===== src/rtl/sliding_bevel_block.sv =====
// Sliding bevelled sprite: owns its position, animates validated move
// commands at STEP pixels per frame and renders a registered bevelled color.

package sliding_bevel_block_pkg;
    typedef logic [3:0] color_t;
    localparam color_t COLOR_NONE = 4'd0;
    localparam color_t COLOR_BLUE = 4'd1;
endpackage

module sliding_bevel_block
    import sliding_bevel_block_pkg::*;
#(
    parameter color_t      COLOR       = COLOR_BLUE,
    parameter int unsigned CELL_W      = 16,
    parameter int unsigned CELL_H      = 16,
    parameter int unsigned BEVEL       = 3,
    parameter int unsigned STEP        = 4,
    parameter int unsigned MIN_X       = 120,
    parameter int unsigned MAX_X       = 280,
    parameter int unsigned MAX_Y       = 400,
    parameter int unsigned INIT_X      = 200,
    parameter int unsigned INIT_Y      = 16,
    parameter int unsigned FLASH_TICKS = 8,
    parameter int unsigned BUS_WIDTH   = 11
) (
    input  logic                 clock,
    input  logic                 reset,
    input  logic [BUS_WIDTH-1:0] col,
    input  logic [BUS_WIDTH-1:0] row,
    input  logic                 frame_tick,
    input  logic                 move_valid,
    input  logic [1:0]           move_dir,
    output logic                 move_ready,
    output logic                 move_reject,
    input  logic                 flash_en,
    output logic [BUS_WIDTH-1:0] x_pos,
    output logic [BUS_WIDTH-1:0] y_pos,
    output logic                 busy,
    output color_t               color
);

    localparam int unsigned BW = BUS_WIDTH;
    // One extra bit so bound checks on x+CELL_W etc. cannot wrap.
    localparam int unsigned WW = BUS_WIDTH + 1;
    localparam int unsigned FW = (FLASH_TICKS > 1) ? $clog2(FLASH_TICKS) : 1;

    typedef enum logic {
        IDLE,
        SLIDE
    } state_t;

    state_t          state;
    logic [BW-1:0]   tgt;
    logic            axis_y;
    logic [FW-1:0]   flash_cnt;
    logic            flash_hidden;

    logic            cmd_illegal_c;
    logic            cmd_axis_y_c;
    logic [BW-1:0]   cmd_tgt_c;
    logic [BW-1:0]   pos_c;
    logic [BW-1:0]   step_pos_c;
    logic            inside_c;
    int unsigned     dx_c;
    int unsigned     dy_c;
    color_t          shade_c;
    logic            found_c;

    // Decode the offered command into a target and check it against the bounds.
    always_comb begin
        cmd_illegal_c = 1'b0;
        cmd_axis_y_c  = 1'b0;
        cmd_tgt_c     = x_pos;
        case (move_dir)
            2'b00: begin
                cmd_illegal_c = WW'(x_pos) < WW'(MIN_X + CELL_W);
                cmd_tgt_c     = x_pos - BW'(CELL_W);
            end
            2'b01: begin
                cmd_illegal_c = (WW'(x_pos) + WW'(CELL_W)) > WW'(MAX_X);
                cmd_tgt_c     = x_pos + BW'(CELL_W);
            end
            2'b10: begin
                cmd_axis_y_c  = 1'b1;
                cmd_illegal_c = (WW'(y_pos) + WW'(CELL_H)) > WW'(MAX_Y);
                cmd_tgt_c     = y_pos + BW'(CELL_H);
            end
            default: begin
                cmd_axis_y_c  = 1'b1;
                cmd_illegal_c = WW'(y_pos) >= WW'(MAX_Y);
                cmd_tgt_c     = BW'(MAX_Y);
            end
        endcase
    end

    // Next position on the active axis: STEP toward the target, clamped at it.
    always_comb begin
        pos_c      = axis_y ? y_pos : x_pos;
        step_pos_c = tgt;
        if (pos_c < tgt) begin
            if ((tgt - pos_c) > BW'(STEP)) begin
                step_pos_c = pos_c + BW'(STEP);
            end
        end else begin
            if ((pos_c - tgt) > BW'(STEP)) begin
                step_pos_c = pos_c - BW'(STEP);
            end
        end
    end

    // Move FSM: accept/reject commands in IDLE, animate in SLIDE.
    always_ff @(posedge clock or posedge reset) begin
        if (reset) begin
            state       <= IDLE;
            x_pos       <= BW'(INIT_X);
            y_pos       <= BW'(INIT_Y);
            tgt         <= '0;
            axis_y      <= 1'b0;
            move_ready  <= 1'b1;
            move_reject <= 1'b0;
            busy        <= 1'b0;
        end else begin
            move_reject <= 1'b0;
            unique case (state)
                IDLE: begin
                    if (move_valid) begin
                        if (cmd_illegal_c) begin
                            move_reject <= 1'b1;
                        end else begin
                            tgt        <= cmd_tgt_c;
                            axis_y     <= cmd_axis_y_c;
                            state      <= SLIDE;
                            move_ready <= 1'b0;
                            busy       <= 1'b1;
                        end
                    end
                end
                SLIDE: begin
                    if (frame_tick) begin
                        if (axis_y) begin
                            y_pos <= step_pos_c;
                        end else begin
                            x_pos <= step_pos_c;
                        end
                        if (step_pos_c == tgt) begin
                            state      <= IDLE;
                            move_ready <= 1'b1;
                            busy       <= 1'b0;
                        end
                    end
                end
            endcase
        end
    end

    // Flash phase: toggles every FLASH_TICKS frames while enabled.
    always_ff @(posedge clock or posedge reset) begin
        if (reset) begin
            flash_cnt    <= '0;
            flash_hidden <= 1'b0;
        end else if (!flash_en) begin
            flash_cnt    <= '0;
            flash_hidden <= 1'b0;
        end else if (frame_tick) begin
            if (flash_cnt == FW'(FLASH_TICKS - 1)) begin
                flash_cnt    <= '0;
                flash_hidden <= ~flash_hidden;
            end else begin
                flash_cnt <= flash_cnt + FW'(1);
            end
        end
    end

    // Box test and bevel shade for the current pixel.
    always_comb begin
        inside_c = (WW'(col) >= WW'(x_pos)) &&
                   (WW'(col) <= (WW'(x_pos) + WW'(CELL_W - 1))) &&
                   (WW'(row) >= WW'(y_pos)) &&
                   (WW'(row) <= (WW'(y_pos) + WW'(CELL_H - 1)));
        dx_c     = 32'(WW'(col) - WW'(x_pos));
        dy_c     = 32'(WW'(row) - WW'(y_pos));
        shade_c  = COLOR;
        found_c  = 1'b0;
        for (int unsigned k = 0; k < BEVEL; k++) begin
            if (!found_c) begin
                if (dy_c == k && dx_c >= k && dx_c <= CELL_W - 2 - k) begin
                    shade_c = color_t'(COLOR + 4'd1);
                    found_c = 1'b1;
                end else if (dy_c == CELL_H - 1 - k && dx_c >= k + 1 && dx_c <= CELL_W - 1 - k) begin
                    shade_c = color_t'(COLOR + 4'd2);
                    found_c = 1'b1;
                end else if (dx_c == k && dy_c >= k + 1 && dy_c <= CELL_H - 1 - k) begin
                    shade_c = color_t'(COLOR + 4'd3);
                    found_c = 1'b1;
                end else if (dx_c == CELL_W - 1 - k && dy_c >= k && dy_c <= CELL_H - 2 - k) begin
                    shade_c = color_t'(COLOR + 4'd4);
                    found_c = 1'b1;
                end
            end
        end
    end

    // Registered pixel color; a disabled flash is visible immediately.
    always_ff @(posedge clock or posedge reset) begin
        if (reset) begin
            color <= COLOR_NONE;
        end else if (inside_c && !(flash_hidden && flash_en)) begin
            color <= shade_c;
        end else begin
            color <= COLOR_NONE;
        end
    end

endmodule


===== config.mk =====
export PLATFORM = ihp-sg13g2
export DESIGN_NAME = sliding_bevel_block
export DESIGN_NICKNAME = d
export VERILOG_FILES = /design/src/rtl/sliding_bevel_block.sv
export SDC_FILE = /design/constraint.sdc
export NUM_CORES = 1
export LEC_CHECK = 0
export BUFFER_PORTS_ARGS = -buffer_cell sg13g2_buf_2
export CAP_MARGIN = 5
export CORE_ASPECT_RATIO = 0.7
export CORE_UTILIZATION = 45
export CTS_CLUSTER_SIZE = 7
export DETAILED_ROUTE_END_ITERATION = 16
export PLACE_DENSITY = 0.72
export SETUP_SLACK_MARGIN = 0.4
export SYNTH_ARGS = -nofsm -noshare
export SYNTH_HDL_FRONTEND = slang
export SYNTH_SLANG_ARGS = --single-unit

===== constraint.sdc =====
create_clock -name clock -period 3.9 [get_ports clock]
set_input_delay 0.585 -clock clock [delete_from_list [all_inputs] [get_ports clock]]
set_output_delay 0.585 -clock clock [all_outputs]
set_load 0.02 [all_outputs]

# == Word level (Yosys, flattened, before mapping) ==
# Index checks and enable logic that the tools add are counted.
# classes
n_bitwise,4
n_mux,55
n_shift,0
n_eq_ne,20
multipliers,0
n_lt_le_gt_ge,25
div_mod_pow,0
reduce_logical,37
add_sub_neg,14
# op_table
operator,n
less-or-equal comparator 32 x 4 -> 1 bit (second input constant),8
== test 32 x 4 -> 1 bit (second input constant),6
greater-or-equal comparator 32 x 2 -> 1 bit (second input constant),4
== test 32 x 1 -> 1 bit (second input constant),2
== test 32 x 2 -> 1 bit (second input constant),2
greater-or-equal comparator 32 x 1 -> 1 bit (second input constant),2
logical NOT 32 bit,2
2-to-1 mux 11 bit,4
2-to-1 mux 4 bit,11
one-hot mux 11 bit (3 select lines),1
2-to-1 mux 1 bit,28
logical AND 1 bit,27
adder 11 x 4 -> 12 bit (second input constant),2
adder 11 x 5 -> 12 bit (second input constant),2
greater-than comparator 12 x 9 -> 1 bit (second input constant),2
less-or-equal comparator 11 x 12 -> 1 bit,2
subtractor 11 x 11 -> 12 bit,2
adder 11 x 5 -> 11 bit (second input constant),2
greater-or-equal comparator 11 bit,2
greater-than comparator 11 x 3 -> 1 bit (second input constant),2
subtractor 11 bit,2
2-to-1 mux 3 bit,7
adder 11 x 3 -> 11 bit (second input constant),1
== test 11 bit,1
20 further kinds,31
# totals
register_bits,46
out_inout_bits,29
ram_bits,0
n_memories,0
elab_cells,166
romBits,0
latch_bits,0

# == Logic depth before layout (Yosys ltp) ==
# Gate-level depths: netlist of run 1.
# depth
ltp_word,18
ltp_mapped,18

# == Worst setup path after synthesis of run 1 ==
# OpenSTA, ideal clock, no wires.
# synth_timing
kind,in2reg
from,input port row[0]
to,register color[2]
t_required_ps,3777
n_path_buf,1
setup_time_ps,123
cell_stages,13
arrival_ps,2244
slack_ps,1532
cell_sequence,buf_4 -> nor2b_2 -> a21oi_2 -> a221oi_1 -> o21ai_1 -> o21ai_1 -> o21ai_1 -> a221oi_1 -> nand3_1 -> or2_1 -> nor4_1 -> a21oi_1 -> a21oi_1
# synth_between
elab_chain_len,18
word_cells_on_any_way,65
classes_between,1 x add/sub; 9 x order compare; 5 x eq/ne; 24 x mux; 26 x reduce/logical
# synth_rtl
item,line_no,text
from (decl),29,"input logic [BUS_WIDTH-1:0] row,"
subtractor 11 x 11 -> 12 bit,181,dy_c = 32'(WW'(row) - WW'(y_pos));
less-or-equal comparator 32 x 4 -> 1 bit or greater-or-equal comparator 32 x 1 -> 1 bit (tied branches),"192, 195",
"logical AND 1 bit, on equally long branches","195, 192",
2-to-1 mux 3 bit or logical AND 1 bit (tied branches),"195, 192",
2-to-1 mux 3 bit,192,end else if (dx_c == k && dy_c >= k + 1 && dy_c <= CELL_H - 1 - k) begin
2-to-1 mux 3 bit,189,end else if (dy_c == CELL_H - 1 - k && dx_c >= k + 1 && dx_c <= CELL_W - 1 - k) begin
2-to-1 mux 3 bit,186,if (dy_c == k && dx_c >= k && dx_c <= CELL_W - 2 - k) begin
2-to-1 mux 4 bit,195,end else if (dx_c == CELL_W - 1 - k && dy_c >= k && dy_c <= CELL_H - 2 - k) begin
(+2 left out),--,
2-to-1 mux 4 bit,186,
2-to-1 mux 4 bit,185,if (!found_c) begin
2-to-1 mux 4 bit,195,
2-to-1 mux 4 bit,192,
2-to-1 mux 4 bit,189,
2-to-1 mux 4 bit,186,
2-to-1 mux 4 bit,185,
2-to-1 mux 4 bit (*),207,end else if (inside_c && !(flash_hidden && flash_en)) begin
to (signal assigned),206,color <= COLOR_NONE;
to (signal assigned),208,color <= shade_c;
to (signal assigned),210,color <= COLOR_NONE;
to (decl),39,output color_t color
# Every way passes the cells marked *; elsewhere a longest branch is shown, timed or not.
# A chain may end at the register's enable or synchronous reset.

# == Worst setup path in the final report of run 1 ==
# layout_timing
from,register axis_y
to,register x_pos[6]
# layout_between
elab_chain_len,5
word_cells_on_any_way,13
classes_between,4 x add/sub; 3 x order compare; 4 x mux; 1 x bitwise; 1 x reduce/logical
# layout_rtl
item,line_no,text
from (decl),54,logic axis_y;
from (signal assigned),131,axis_y <= cmd_axis_y_c;
2-to-1 mux 11 bit,98,pos_c = axis_y ? y_pos : x_pos;
"subtractor 11 bit, on equally long branches","105, 101",
"greater-than comparator 11 x 3 -> 1 bit, on equally long branches","105, 101",
"2-to-1 mux 11 bit, on equally long branches","105, 101",
2-to-1 mux 11 bit,100,if (pos_c < tgt) begin
to (signal assigned),115,x_pos <= BW'(INIT_X);
to (signal assigned),143,x_pos <= step_pos_c;
to (decl),36,"output logic [BUS_WIDTH-1:0] x_pos,"
# Parallel ways exist; a longest one is shown, timed or not.

==> flow_results.org, run 1 <==
** Global route
- Antenna violations before repair :: 0
- The first global-routing pass estimated between 40000 and 50000 um of wire.
- Total grt overflow :: 0
- Largest net degree at the start of global routing :: 9
- GRT Total Usage :: 0.0971
- Vias in the first global route :: 6485

** Finish
- The repair_antennas step left the layout with diodes totalling 0.
- Number of nets in the layout :: ~980
- Across the whole layout, storage elements account for approximately 2200 um2.
- At the end of the flow the core is filled with cells to 0.483.
- Filler Cell Count :: 1455
- The multi-input combinational cells in the finished layout cover a total of around 7400 um2.
- After the flow finishes, the layout carries non-filler instances totaling 948.
- The area growth from synthesis to layout is 4.04%.
- In the final layout, the share of cells above drive strength 1 is 0.0802.

** Run status
- Status :: complete, no violations

** Clocking
- Clk root buf :: buf_8
- For the worst-skew pair, the clock arrives at the later sink with an insertion delay of between 0.15 and 0.2 ns.
- Hold-fix buffers at CTS :: 0
- The clock passes through at most 2 buffers.
- CTS tree :: built
- Number of instances resized during post-cts repair :: 0
- In this run the number of H-tree levels came out at 3.
- Setup Fix Bufs, Post-CTS :: 0
- Clock buffer count from CTS :: 9
- Clock-pin slew was measured on the worst setup and hold paths at around 0.030 ns.
- The clock drives 45 sinks.

** STA
- For the pin with the worst max-slew slack, the measured transition is approximately 0.39 ns.
- Final setup violation count :: 0
- Setup tns final :: 0 ns
- F_max :: between 300 and 400 MHz
- The count of final hold-check violations came to 0.
- Final worst clock skew :: roughly 0.0048 ns
- Hold is met by between 0.2 and 0.3 ns.
- Max_slew headroom :: 0.843
- Crit share post-route :: 0.769
- Final max-slew violation count :: 0
- The number of max-fanout violations in the final report came to 0.
- Setup repair after global routing left no endpoint under its margin.
- Min cycle time layout :: roughly 3 ns

** Yosys
- Counting flops and latches in the post-synthesis netlist gives 45.
- Yosys Warn Count :: 1
- Primary flip-flop cell chosen by synthesis mapping :: dfrbpq_1
- Area share of the largest cell type after synthesis :: 0.208
- Synthesized area per cell :: ~12 um2
- In the synthesized netlist, the cells that appear most often are 96 x o21ai_1, 81 x nand2_1, 79 x nor2_1.
- The synthesized netlist occupies a cell area of around 11000 um2.
- The largest total area in the synthesized netlist belongs to dfrbpq_1.
- In the synthesized netlist, the number of instances is between 800 and 900.
- Sequential element share of the synthesized area :: 0.208
- Syn_nets :: about 930
- Synthesis instantiated 37 different standard cells from the library.
- Leading post-synthesis cells by cell area :: dfrbpq_1 21%, o21ai_1 8.2%, a21oi_1 5.9%
- o21ai_1 is the most common cell in the netlist.

** Floorplan
- For this floorplan the total number of well-tap instances is 0.
- The total area inside the core boundary comes to about 23000 um2.
- Vertical extent of the die :: 163 um
- The die covers 35700 um2.
- Die extent in x :: approximately 220 um
- For this configuration, the core starts out at a cell density of 0.465.
- In this run the core area contains 33 standard-cell rows.
- Count of boundary I/O pins :: just under 60

** Critical path
- CP max stage delay :: 0.30 ns
- Launch point of the worst path :: axis_y$_DFFE_PP0P_
- Required time of the critical path :: between 3 and 4 ns
- Crit path top cell by count :: buf_1
- Critical Path Start Type :: flip-flop
- Along the worst path, the maximum fanout reaches 8.
- Category of the worst setup path capture point :: flip-flop
- The worst register-to-register path begins at axis_y$_DFFE_PP0P_.
- The kind of cell with the highest combined delay along the critical path is simple AND/OR/NAND/NOR gates.
- Cell with the largest stage delay on the worst path :: or4_1
- Cell breakdown of the critical path :: buf_1, buf_1, mux2_1, xnor2_1, nand2b_1, o21ai_1, a221oi_1, and4_1, nand4_1, or4_1, and2_1, buf_1, a221oi_1, o21ai_1, mux2_1
- The critical path contains buffers and inverters numbering 3 combined.
- The worst setup path is of the flip-flop to flip-flop kind.
- For the worst setup path, the data arrival time is 3.06 ns.

** Placement
- The congestion estimate from routability-driven global placement came to slightly below 0.5.
- During placement, the flow inserted port buffers numbering 56.
- Placed Cells :: roughly 940
- After legalization and detailed placement, the total HPWL measured about 22000 um.

** Routing
- Dividing the detail-routed wire length by the instance count gives between 20 and 30 um.
- Post-route DRC violation count :: 0
- For this block, the routed nets add up to 26500 um of wire.
- The detail route stage leaves a number of antenna-violating nets equal to 0.
- First-pass iteration count of the detailed router :: 4
- The routed layout has 6536 vias.
- Using the TritonRoute via totals, the vias-per-cell ratio works out to around 7.
- For this block, the initial DRC count from the detailed router was around 390.

** Job
- Maximum capacitance violations :: 0

** Worst hold path
- In this run the most critical hold path is launched from state$_DFF_PP0_.
- The tightest min-delay check is of the flip-flop to flip-flop type.

** Power
- In this run the power density over the cells is between 300 and 400 nW/um2.
- Final total power :: between 0.004 and 0.005 W
- For this design the static power due to leakage is between 700 and 800 nW.
- Largest voltage drop on the vdd net :: 6190 uV
[worst register-to-register path: cells and delay by family, from the launching register on]
family,cells,stage delay (ns)
compound gates,4,0.51
xor+xnor,1,0.28
buf+inv,3,0.57
flops,1,0.24
mux,2,0.37
simple gates,5,0.93
[per-layer routing]
layer	vias up	global-route usage	wire length [um]
Metal1	3271	-	-
Metal4	3	0	695
Metal3	176	0.190	14300
Metal2	3086	0.197	11500
Metal5	-	0	7
[registers in the layout (all words and copies together), names as in the netlist]
signal and count:
busy 1, state 1, color 3, y_pos 11
flash_hidden 1, move_ready 1, tgt 11, flash_cnt 3
axis_y 1, x_pos 11, move_reject 1
[power by group]
group	internal, W	switching [W]
combinational	0.00109	0.00185
sequential	0.000866	0.000137
clock	0.000172	0.000126
total	0.00213	0.00211
[kinds of logic after synthesis]
logic type | after synthesis | share of synthesized area
DFF | 45 | 0.208
muxes | 32 | 0.0548
buffers and inverters | 121 | 0.0940
xor gates and xnor gates | 44 | 0.0603
and+or+nand+nor | 401 | 0.333
other | 1 | 0.000685
AOI/OAI and AO/OA | 252 | 0.249
[final timing paths]
kind	endpoint	slack (ns)	cells after the start
worst max register to register	x_pos[6]$_DFFE_PP1P_	0.90	15
worst min register to register	move_reject$_DFF_PP0_	0.27	1
min in group asynchronous	color[2]$_DFF_PP0_	0.68	2
max in group asynchronous	y_pos[10]$_DFFE_PP0P_	2.33	6
worst min-delay path	move_reject$_DFF_PP0_	0.27	1
worst max-delay path	x_pos[6]$_DFFE_PP1P_	0.90	15
[stage by stage]
step                      setup WS (ns)  instance area (um2)
after floorplan                    1.53                10600
after global placement            0.989                10800
after CTS                         0.986                11000
after detailed placement          0.990                10800
after global routing              0.705                11000
final                             0.902                11000
[cell type report]
type                    count  area share
multi-input cells         729       0.670
flip-flops and latches     45       0.200
repair buffers            117      0.0864
inverters                  44      0.0221
clock buffers               9      0.0193
clock inverters             3     0.00148
tie cells                   1    0.000658
[layout by cell type (no fill, tap or decap), drive strengths merged]
cell    synthesis  final
nor2b          24     24
mux2           32     32
a21oi          73     73
and4            3      3
a21o           28     28
dfrbpq         45     45
tielo           1      1
nor3           33     33
or4             2      2
xnor2          36     36
o21ai          96     96
nand3b          9      9
a22oi          18     18
nand3          35     35
xor2            8      8
nand2b         35     35
nand4          18     18
buf            77    126
nor2           80     80
and3            9      9
nor4           12     12
and2           28     28
inv            44     47
or3             5      5
nand2          82     82
or2            26     26
a221oi         37     37
No activity file was read; power rests on OpenSTA's default activity.
==> run 2: changes to the inputs <==
--- a/config.mk
+++ b/config.mk
@@ -11,7 +11,7 @@
 export CORE_UTILIZATION = 45
 export CTS_CLUSTER_SIZE = 7
 export DETAILED_ROUTE_END_ITERATION = 16
-export PLACE_DENSITY = 0.72
+export PLACE_DENSITY = 0.74
 export SETUP_SLACK_MARGIN = 0.4
 export SYNTH_ARGS = -nofsm -noshare
 export SYNTH_HDL_FRONTEND = slang
==> constraint.sdc (replaced) <==
create_clock -name clock -period 2.4 [get_ports clock]
set_input_delay 0.36 -clock clock [delete_from_list [all_inputs] [get_ports clock]]
set_output_delay 0.36 -clock clock [all_outputs]
set_load 0.02 [all_outputs]
==> run 2 against run 1 <==
Compared with the run above:
- via count increased by 7.3%
- count of clock-buffer cells in the layout increased by 4
- largest cell class unchanged
- sequential share of layout area decreased by 2.2 points
- critical path type unchanged
==> flow_results.org, run 2 (synthesized netlist as in run 1, its figures left out) <==
** Critical path
- Required time of the critical path :: 2.46 ns
- The setup path with the least slack is of type flip-flop to flip-flop.
- For flop-to-flop paths, the worst setup slack is between 0.02 and 0.025 ns.
- Critical Path Start Type :: flip-flop
- Of all nets on the critical path, the largest fanout is 6.
- The worst setup path is captured at a flip-flop.
- Number of cell instances on the worst register-to-register path :: 16
- The worst register-to-register path ends at y_pos[10]$_DFFE_PP0P_.
- Arr. time, crit path :: around 2.4 ns
- The startpoint identified for the worst register-to-register timing path is axis_y$_DFFE_PP0P_.

** Power
- Power density cells :: approximately 640 nW/um2
- Static power due to leakage :: a little over 700 nW
- IR analysis of the VDD net gives a maximum drop of between 10000 and 15000 uV.

** STA
- Min cycle time layout :: between 2 and 2.5 ns
- Final max-slew violation count :: 0
- Setup violations remaining at the end of the flow were counted as 0.
- Unrepaired setup endpoints after global routing :: yes
- In the finished design, the share of the clock period the worst path needs comes to 0.990.
- Setup tns final :: 0 ns
- At the pin with the least slew margin, the transition time is about 0.37 ns.
- Number of max-fanout violations in the final report :: 0
- Timing would allow up to about 420 MHz.
- The count of final hold-check violations came to 0.
- Final worst clock skew :: 0.00326 ns
- Max_slew headroom :: 0.854

** Routing
- After detailed routing, the Metal4 layer carries approximately 1000 um of wire.
- Remaining antenna violation count :: 0
- First-pass iteration count of the detailed router :: 5
- Number of vias per cell after detailed routing :: roughly 6.6
- Post-route DRC violation count :: 0
- Post-detailed-routing wire length :: around 28000 um
- Initial DRC Count :: 469
- After detailed routing, the wire length on Metal2 is about 12000 um.
- Amount of wire on Metal3 after detailed routing :: ~15000 um
- Detailed routing inserted a total of about 7000 vias.
- After detailed routing, the average wire length per cell comes to roughly 27 um.

** Clocking
- After clock tree synthesis, the clock-pin slew on the worst setup and hold paths is approximately 0.030 ns.
- CTS placed an instance of buf_8 at the clock tree root.
- The clock reaches the later pin of the worst-skew pair after ~0.18 ns.
- The H-tree was split into 3 levels.
- Clock buffer count from CTS :: 9
- TritonCTS built the clock tree.
- CTS Buffer Depth :: 2
- Total number of clock tree sinks :: 45

** Placement
- Counting tap cells, the placed design contains a total of 1012 instances.
- The congestion estimate from routability-driven global placement came to about 0.53.
- Placed wire-length estimate after detailed placement :: 22800 um
- Number of port buffers :: 56
- After detailed placement, the total cell area comes to about 12000 um2.

** Worst hold path
- Counting instances, the worst hold path has a depth of 1.
- Hold Path Sink :: move_reject$_DFF_PP0_
- Startpoint of the tightest hold check path :: state$_DFF_PP0_
- The min-delay analysis places its worst path in the category flip-flop to flip-flop.

** Finish
- Biggest registers after layout :: tgt x11, x_pos x11, y_pos x11
- The repair_antennas step left the layout with diodes totalling 0.
- Summed area of non-filler cells in the final layout :: roughly 12000 um2
- Of the cells placed in the final design, the portion with a size suffix greater than 1 is 0.160.
- Number of standard cells in the final layout excluding fillers :: 1062
- Post-Route Utilization :: 0.546
- The library cells used most frequently in the layout, excluding fill and tap cells, are 133 x buf_1, 96 x o21ai_1, 80 x nand2_1, 77 x buf_2, 70 x nor2_1.
- Compared with the post-synthesis result, the final layout area differs by 17.6%.
- Number of nets in the layout :: between 1000 and 1500
- Leaving out fill and tap cells, the most frequent cell in the layout is buf_1.

** Global route
- Vias in the first global route :: approximately 7000
- GRT Total Usage :: 0.104
- Total grt overflow :: 0
- Largest net degree at the start of global routing :: 9
- Antenna violations before repair :: 0
- Global-route wire length before repair :: approximately 44000 um

** Floorplan
- After floorplanning, the core was sized to cover around 23000 um2.
- The die covers around 36000 um2.
- Effective utilization at floorplan :: 0.465
- From left edge to right edge, the die measures around 220 um.
- Across the placement rows, the number of tap cells is 0.
- 58 I/O pins were placed.
- Vertical extent of the die :: approximately 160 um
- # rows :: 33

** Run status
- The run finished with clean final reports.

** Job
- The tool flagged a number of max-cap violations equal to 0.
==> run 2: cell count changes in the layout (fill, tap and decap cells not counted), moves of 11 or more <==
| cell | before | now |
|---|---|---|
| buf_1 | 60 | 133 |
| a21oi_2 | 4 | 15 |
| a21oi_1 | 69 | 58 |
| buf_2 | 57 | 77 |
| buf_8 | 9 | 22 |
==> run 2: worst max-delay path, stage by stage (launching register included) <==
cell and delay [ns]:
dfrbpq_2 0.26, mux2_1 0.21, or2_1 0.17, a21oi_2 0.11, buf_2 0.10, mux2_1 0.11
and4_1 0.16, and4_1 0.17, nand4_1 0.10, or4_1 0.23, buf_2 0.10, nand3_1 0.04
nand4_1 0.14, buf_4 0.13, buf_8 0.08, nor2_2 0.06, mux2_1 0.10
==> run 2: worst max-delay path by stage <==
stage,from,depth (start not counted),to,slack (ns)
after floorplan,y_pos[1]$_DFFE_PP0P_,16,x_pos[4]$_DFFE_PP0P_,0.23
after global placement,row[0],13,color[0]$_DFF_PP0_,-0.16
after detailed placement,row[0],13,color[0]$_DFF_PP0_,-0.20
after CTS,axis_y$_DFFE_PP0P_,16,y_pos[9]$_DFFE_PP0P_,0.05
after global routing,axis_y$_DFFE_PP0P_,16,y_pos[8]$_DFFE_PP0P_,-0.13
final,axis_y$_DFFE_PP0P_,16,y_pos[10]$_DFFE_PP0P_,0.02
==> run 2: area by class of cell <==
class / count / area (um2)
clock buffer: 13 / 241
sequential: 45 / 2220
fill: 1363 / 10300
multi-input combinational: 729 / 7620
tie: 1 / 7.26
timing repair buffer: 227 / 2120
inverter: 44 / 247
clock inverter: 3 / 16.3
==> run 2: repair_timing <==
item	4_1_cts	5_1_grt
pin swaps	24	31
setup buffers	23	11
gates resized for setup	51	33
hold buffers	0	0
endpoints found under the setup margin	39	40
==> run 2: power breakdown <==
group	switching, W	total (W)	internal [W]
logic	0.00331	0.00583	0.00252
clock network	0.000205	0.000504	0.000298
registers	0.000211	0.00163	0.00142
total	0.00373	0.00796	0.00424
==> run 2: through the flow <==
step	power (W)	setup WS (ns)	hold slack [ns]
after global placement	0.00665	-0.157	0.281
final	0.00796	0.0233	0.295
after detailed placement	0.00671	-0.202	0.283
after floorplan	0.00531	0.229	0.246
after global routing	0.00850	-0.132	0.317
after CTS	0.00757	0.0466	0.296
==> run 2: metal layers <==
metal	up-vias	share of wire	track usage
Metal4	7	0.036	0.000761
Metal1	3494	-	-
Metal5	-	0.0020	0
Metal3	228	0.53	0.199
Metal2	3283	0.43	0.215
==> run 3: changes to the inputs <==
--- a/config.mk
+++ b/config.mk
@@ -7,11 +7,13 @@
 export LEC_CHECK = 0
 export BUFFER_PORTS_ARGS = -buffer_cell sg13g2_buf_2
 export CAP_MARGIN = 5
+export CELL_PAD_IN_SITES_DETAIL_PLACEMENT = 1
+export CELL_PAD_IN_SITES_GLOBAL_PLACEMENT = 1
 export CORE_ASPECT_RATIO = 0.7
-export CORE_UTILIZATION = 45
+export CORE_UTILIZATION = 43
 export CTS_CLUSTER_SIZE = 7
 export DETAILED_ROUTE_END_ITERATION = 16
-export PLACE_DENSITY = 0.74
+export PLACE_DENSITY = 0.89
 export SETUP_SLACK_MARGIN = 0.4
 export SYNTH_ARGS = -nofsm -noshare
 export SYNTH_HDL_FRONTEND = slang
==> run 3 against run 2 <==
Compared with the run above:
- the run now ends with negative setup slack unresolved
- cell count increased by 3.0%
- setup slack got worse by 0.17 ns
- utilization decreased by 1.6 points
- design area increased by 2.5%
- first-iteration DRC count increased by 63%
- critical path type unchanged
- critical endpoint is now x_pos[9]$_DFFE_PP0P_
- largest cell class unchanged
==> flow_results.org, run 3 (synthesized netlist as in run 1, its figures left out) <==
** STA
- Dividing the final minimum period by the clock period gives 1.06.
- Setup violations remaining at the end of the flow were counted as 26.
- The count of final hold-check violations came to 0.
- The worst pin sits at a relative slew slack of 0.821.
- Actual transition at the worst max-transition pin :: around 0.45 ns
- The routed design could run at a clock period as short as ~2.6 ns.
- F_max :: slightly below 400 MHz
- The number of max-fanout violations in the final report is 0.
- Adding up every negative setup slack in the final design gives -2.14 ns.
- Setup repair after global routing could not meet its margin everywhere.
- Final max-slew violation count :: 0
- Final worst clock skew :: around 0.0067 ns
- Across all setup checks in the final design, the least slack found is -0.151 ns.

** Critical path
- For this run, the slowest stage of the critical path takes between 0.2 and 0.25 ns.
- Category of the worst setup path capture point :: flip-flop
- Startpoint-to-endpoint class of the critical path :: flip-flop to flip-flop
- Cell with the largest stage delay on the worst path :: or4_1
- Cell breakdown of the critical path :: buf_8, buf_1, nor2_1, o21ai_1, a21o_1, a22oi_1, and4_1, and4_1, nand4_1, or4_1, and2_2, buf_1, a221oi_1, a21oi_2, o21ai_1
- Data on the critical path arrives at its endpoint at between 2 and 3 ns.
- Critical Path Start Type :: flip-flop
- Max Fanout on Critical Path :: 8
- For the worst setup path, the data required time is approximately 2.4 ns.

** Power
- Across the VDD grid, the largest voltage drop is between 15000 and 20000 uV.
- Power density cells :: around 670 nW/um2
- In this run the static leakage power is around 640 nW.
- Total power for the finished layout comes to 0.00851 W.

** Floorplan
- Core Box Area :: ~24000 um2
- Effective utilization at floorplan :: 0.440
- Vertical extent of the die :: around 170 um
- Die Footprint :: roughly 37000 um2
- Pin placement for this block handled 58 I/O pins.
- The floorplan has 34 rows.
- Number of tap instances :: 0
- The floorplan step set the die width to around 220 um.

** Finish
- Leading cell types in the layout, fill and taps excluded :: 151 x buf_1, 96 x o21ai_1, 84 x buf_2, 77 x nand2_1, 68 x nor2_1
- For this run, the post-layout net count is 1118.
- At the end of the flow the core is filled with cells to 0.531.
- The largest registers in the layout are tgt x11, x_pos x11, y_pos x11.
- Share of post-route cells with drive strength above 1 :: 0.171
- Antenna diode count :: 0
- Filler Cell Count :: between 1500 and 2000
- Post-synthesis to final-layout area growth :: 20.5%
- Most common library cell in the layout ignoring fill and taps :: buf_1

** Global route
- For this run, the total global-route usage over all layers was measured as 0.117.
- Vias in the first global route :: roughly 7400
- Total grt overflow :: 0
- Largest net degree at the start of global routing :: 9
- The first global-routing pass estimated roughly 50000 um of wire.
- Antenna violations before repair :: 0

** Clocking
- Total number of clock tree sinks :: 45
- CTS tree :: built
- Clock latency on the worst-skew pair :: 0.18 ns
- The clock passes through at most 2 buffers.
- Clock buffer count from CTS :: 9
- After clock tree synthesis, the clock-pin slew on the worst setup and hold paths is approximately 0.03 ns.
- Hold-fix buffers at CTS :: 0
- H-tree levels :: 3
- The root buffer cell chosen for the clock tree is buf_8.

** Placement
- The count of buffers added on input and output ports is 56.
- The congestion estimate from routability-driven global placement came to ~0.52.
- Pre-CTS setup slack :: -0.179 ns
- Detailed placement finished with a half-perimeter wire length of about 26000 um.

** Worst hold path
- The worst hold path belongs to the class flip-flop to flip-flop.

** Routing
- Number of vias per cell after detailed routing :: 7.18
- For this run, design rule violations remaining after detail routing come to 0.
- Post-detailed-routing wire length :: between 30000 and 40000 um
- Dividing the detail-routed wire length by the instance count gives around 34 um.
- Remaining antenna violation count :: 0
- Detailed routing inserted a total of between 7000 and 8000 vias.
- Initial DRC Count :: around 770
- The pre-antenna-repair detailed-routing pass consisted of 5 iterations.

** Run status
- The run finished, with violations left.
- The final reports fail on negative setup slack.

** Job
- Maximum capacitance violations :: 0
==> run 3: final timing paths <==
| check | end | cells after the start | slack (ns) | from |
|---|---|---|---|---|
| hold reg to reg | busy$_DFFE_PP0P_ | 2 | 0.29 | busy$_DFFE_PP0P_ |
| setup reg to reg | x_pos[9]$_DFFE_PP0P_ | 15 | -0.15 | axis_y$_DFFE_PP0P_ |
| max in group asynchronous | x_pos[8]$_DFFE_PP0P_ | 4 | 1.34 | reset |
| setup / recovery | x_pos[9]$_DFFE_PP0P_ | 15 | -0.15 | axis_y$_DFFE_PP0P_ |
| min in group asynchronous | y_pos[0]$_DFFE_PP0P_ | 2 | 0.56 | reset |
| hold / removal | busy$_DFFE_PP0P_ | 2 | 0.29 | busy$_DFFE_PP0P_ |
==> run 3: final cells by class <==
class,instances,area [um2],area share
clock inverters,3,16.3,0.00128
inverters,44,243,0.0190
repair buffers,259,2420,0.190
tie cells,1,7.26,0.000568
multi-input cells,729,7620,0.597
flip-flops and latches,45,2220,0.174
clock buffers,13,241,0.0189
==> run 3: what timing repair did <==
| action | in CTS | in global routing |
|---|---|---|
| resized for setup | 32 | 66 |
| setup endpoints to repair | 40 | 40 |
| setup buffers | 25 | 42 |
| pin swaps | 23 | 38 |
==> run 3: per-layer routing <==
layer   wire length [um]  GRT usage  vias up
Metal5                74          0        -
Metal4              2930   0.000232        8
Metal3             17000      0.208      457
Metal2             17100      0.264     3820
Metal1                 -          -     3567
==> run 3: where the power goes <==
part	internal [W]	total [W]	switching, W
combinational	0.00260	0.00633	0.00373
sequential	0.00142	0.00165	0.000235
clock	0.000299	0.000528	0.000229
==> run 3: worst max-delay path, delay by kind of cell (launching register included) <==
| family | cells | cell delay (ns) |
|---|---|---|
| buf+inv | 3 | 0.30 |
| flops | 1 | 0.21 |
| compound gates | 6 | 0.86 |
| simple gates | 6 | 1.01 |
==> run 3: through the flow <==
stage | hold WS [ns] | cells | instance area, um2
final | 0.288 | 1094 | 12800
after global routing | 0.307 | 1094 | 12800
after global placement | 0.267 | 1011 | 11500
after floorplan | 0.246 | 896 | 10700
after CTS | 0.277 | 1052 | 12100
after detailed placement | 0.267 | 1011 | 11500
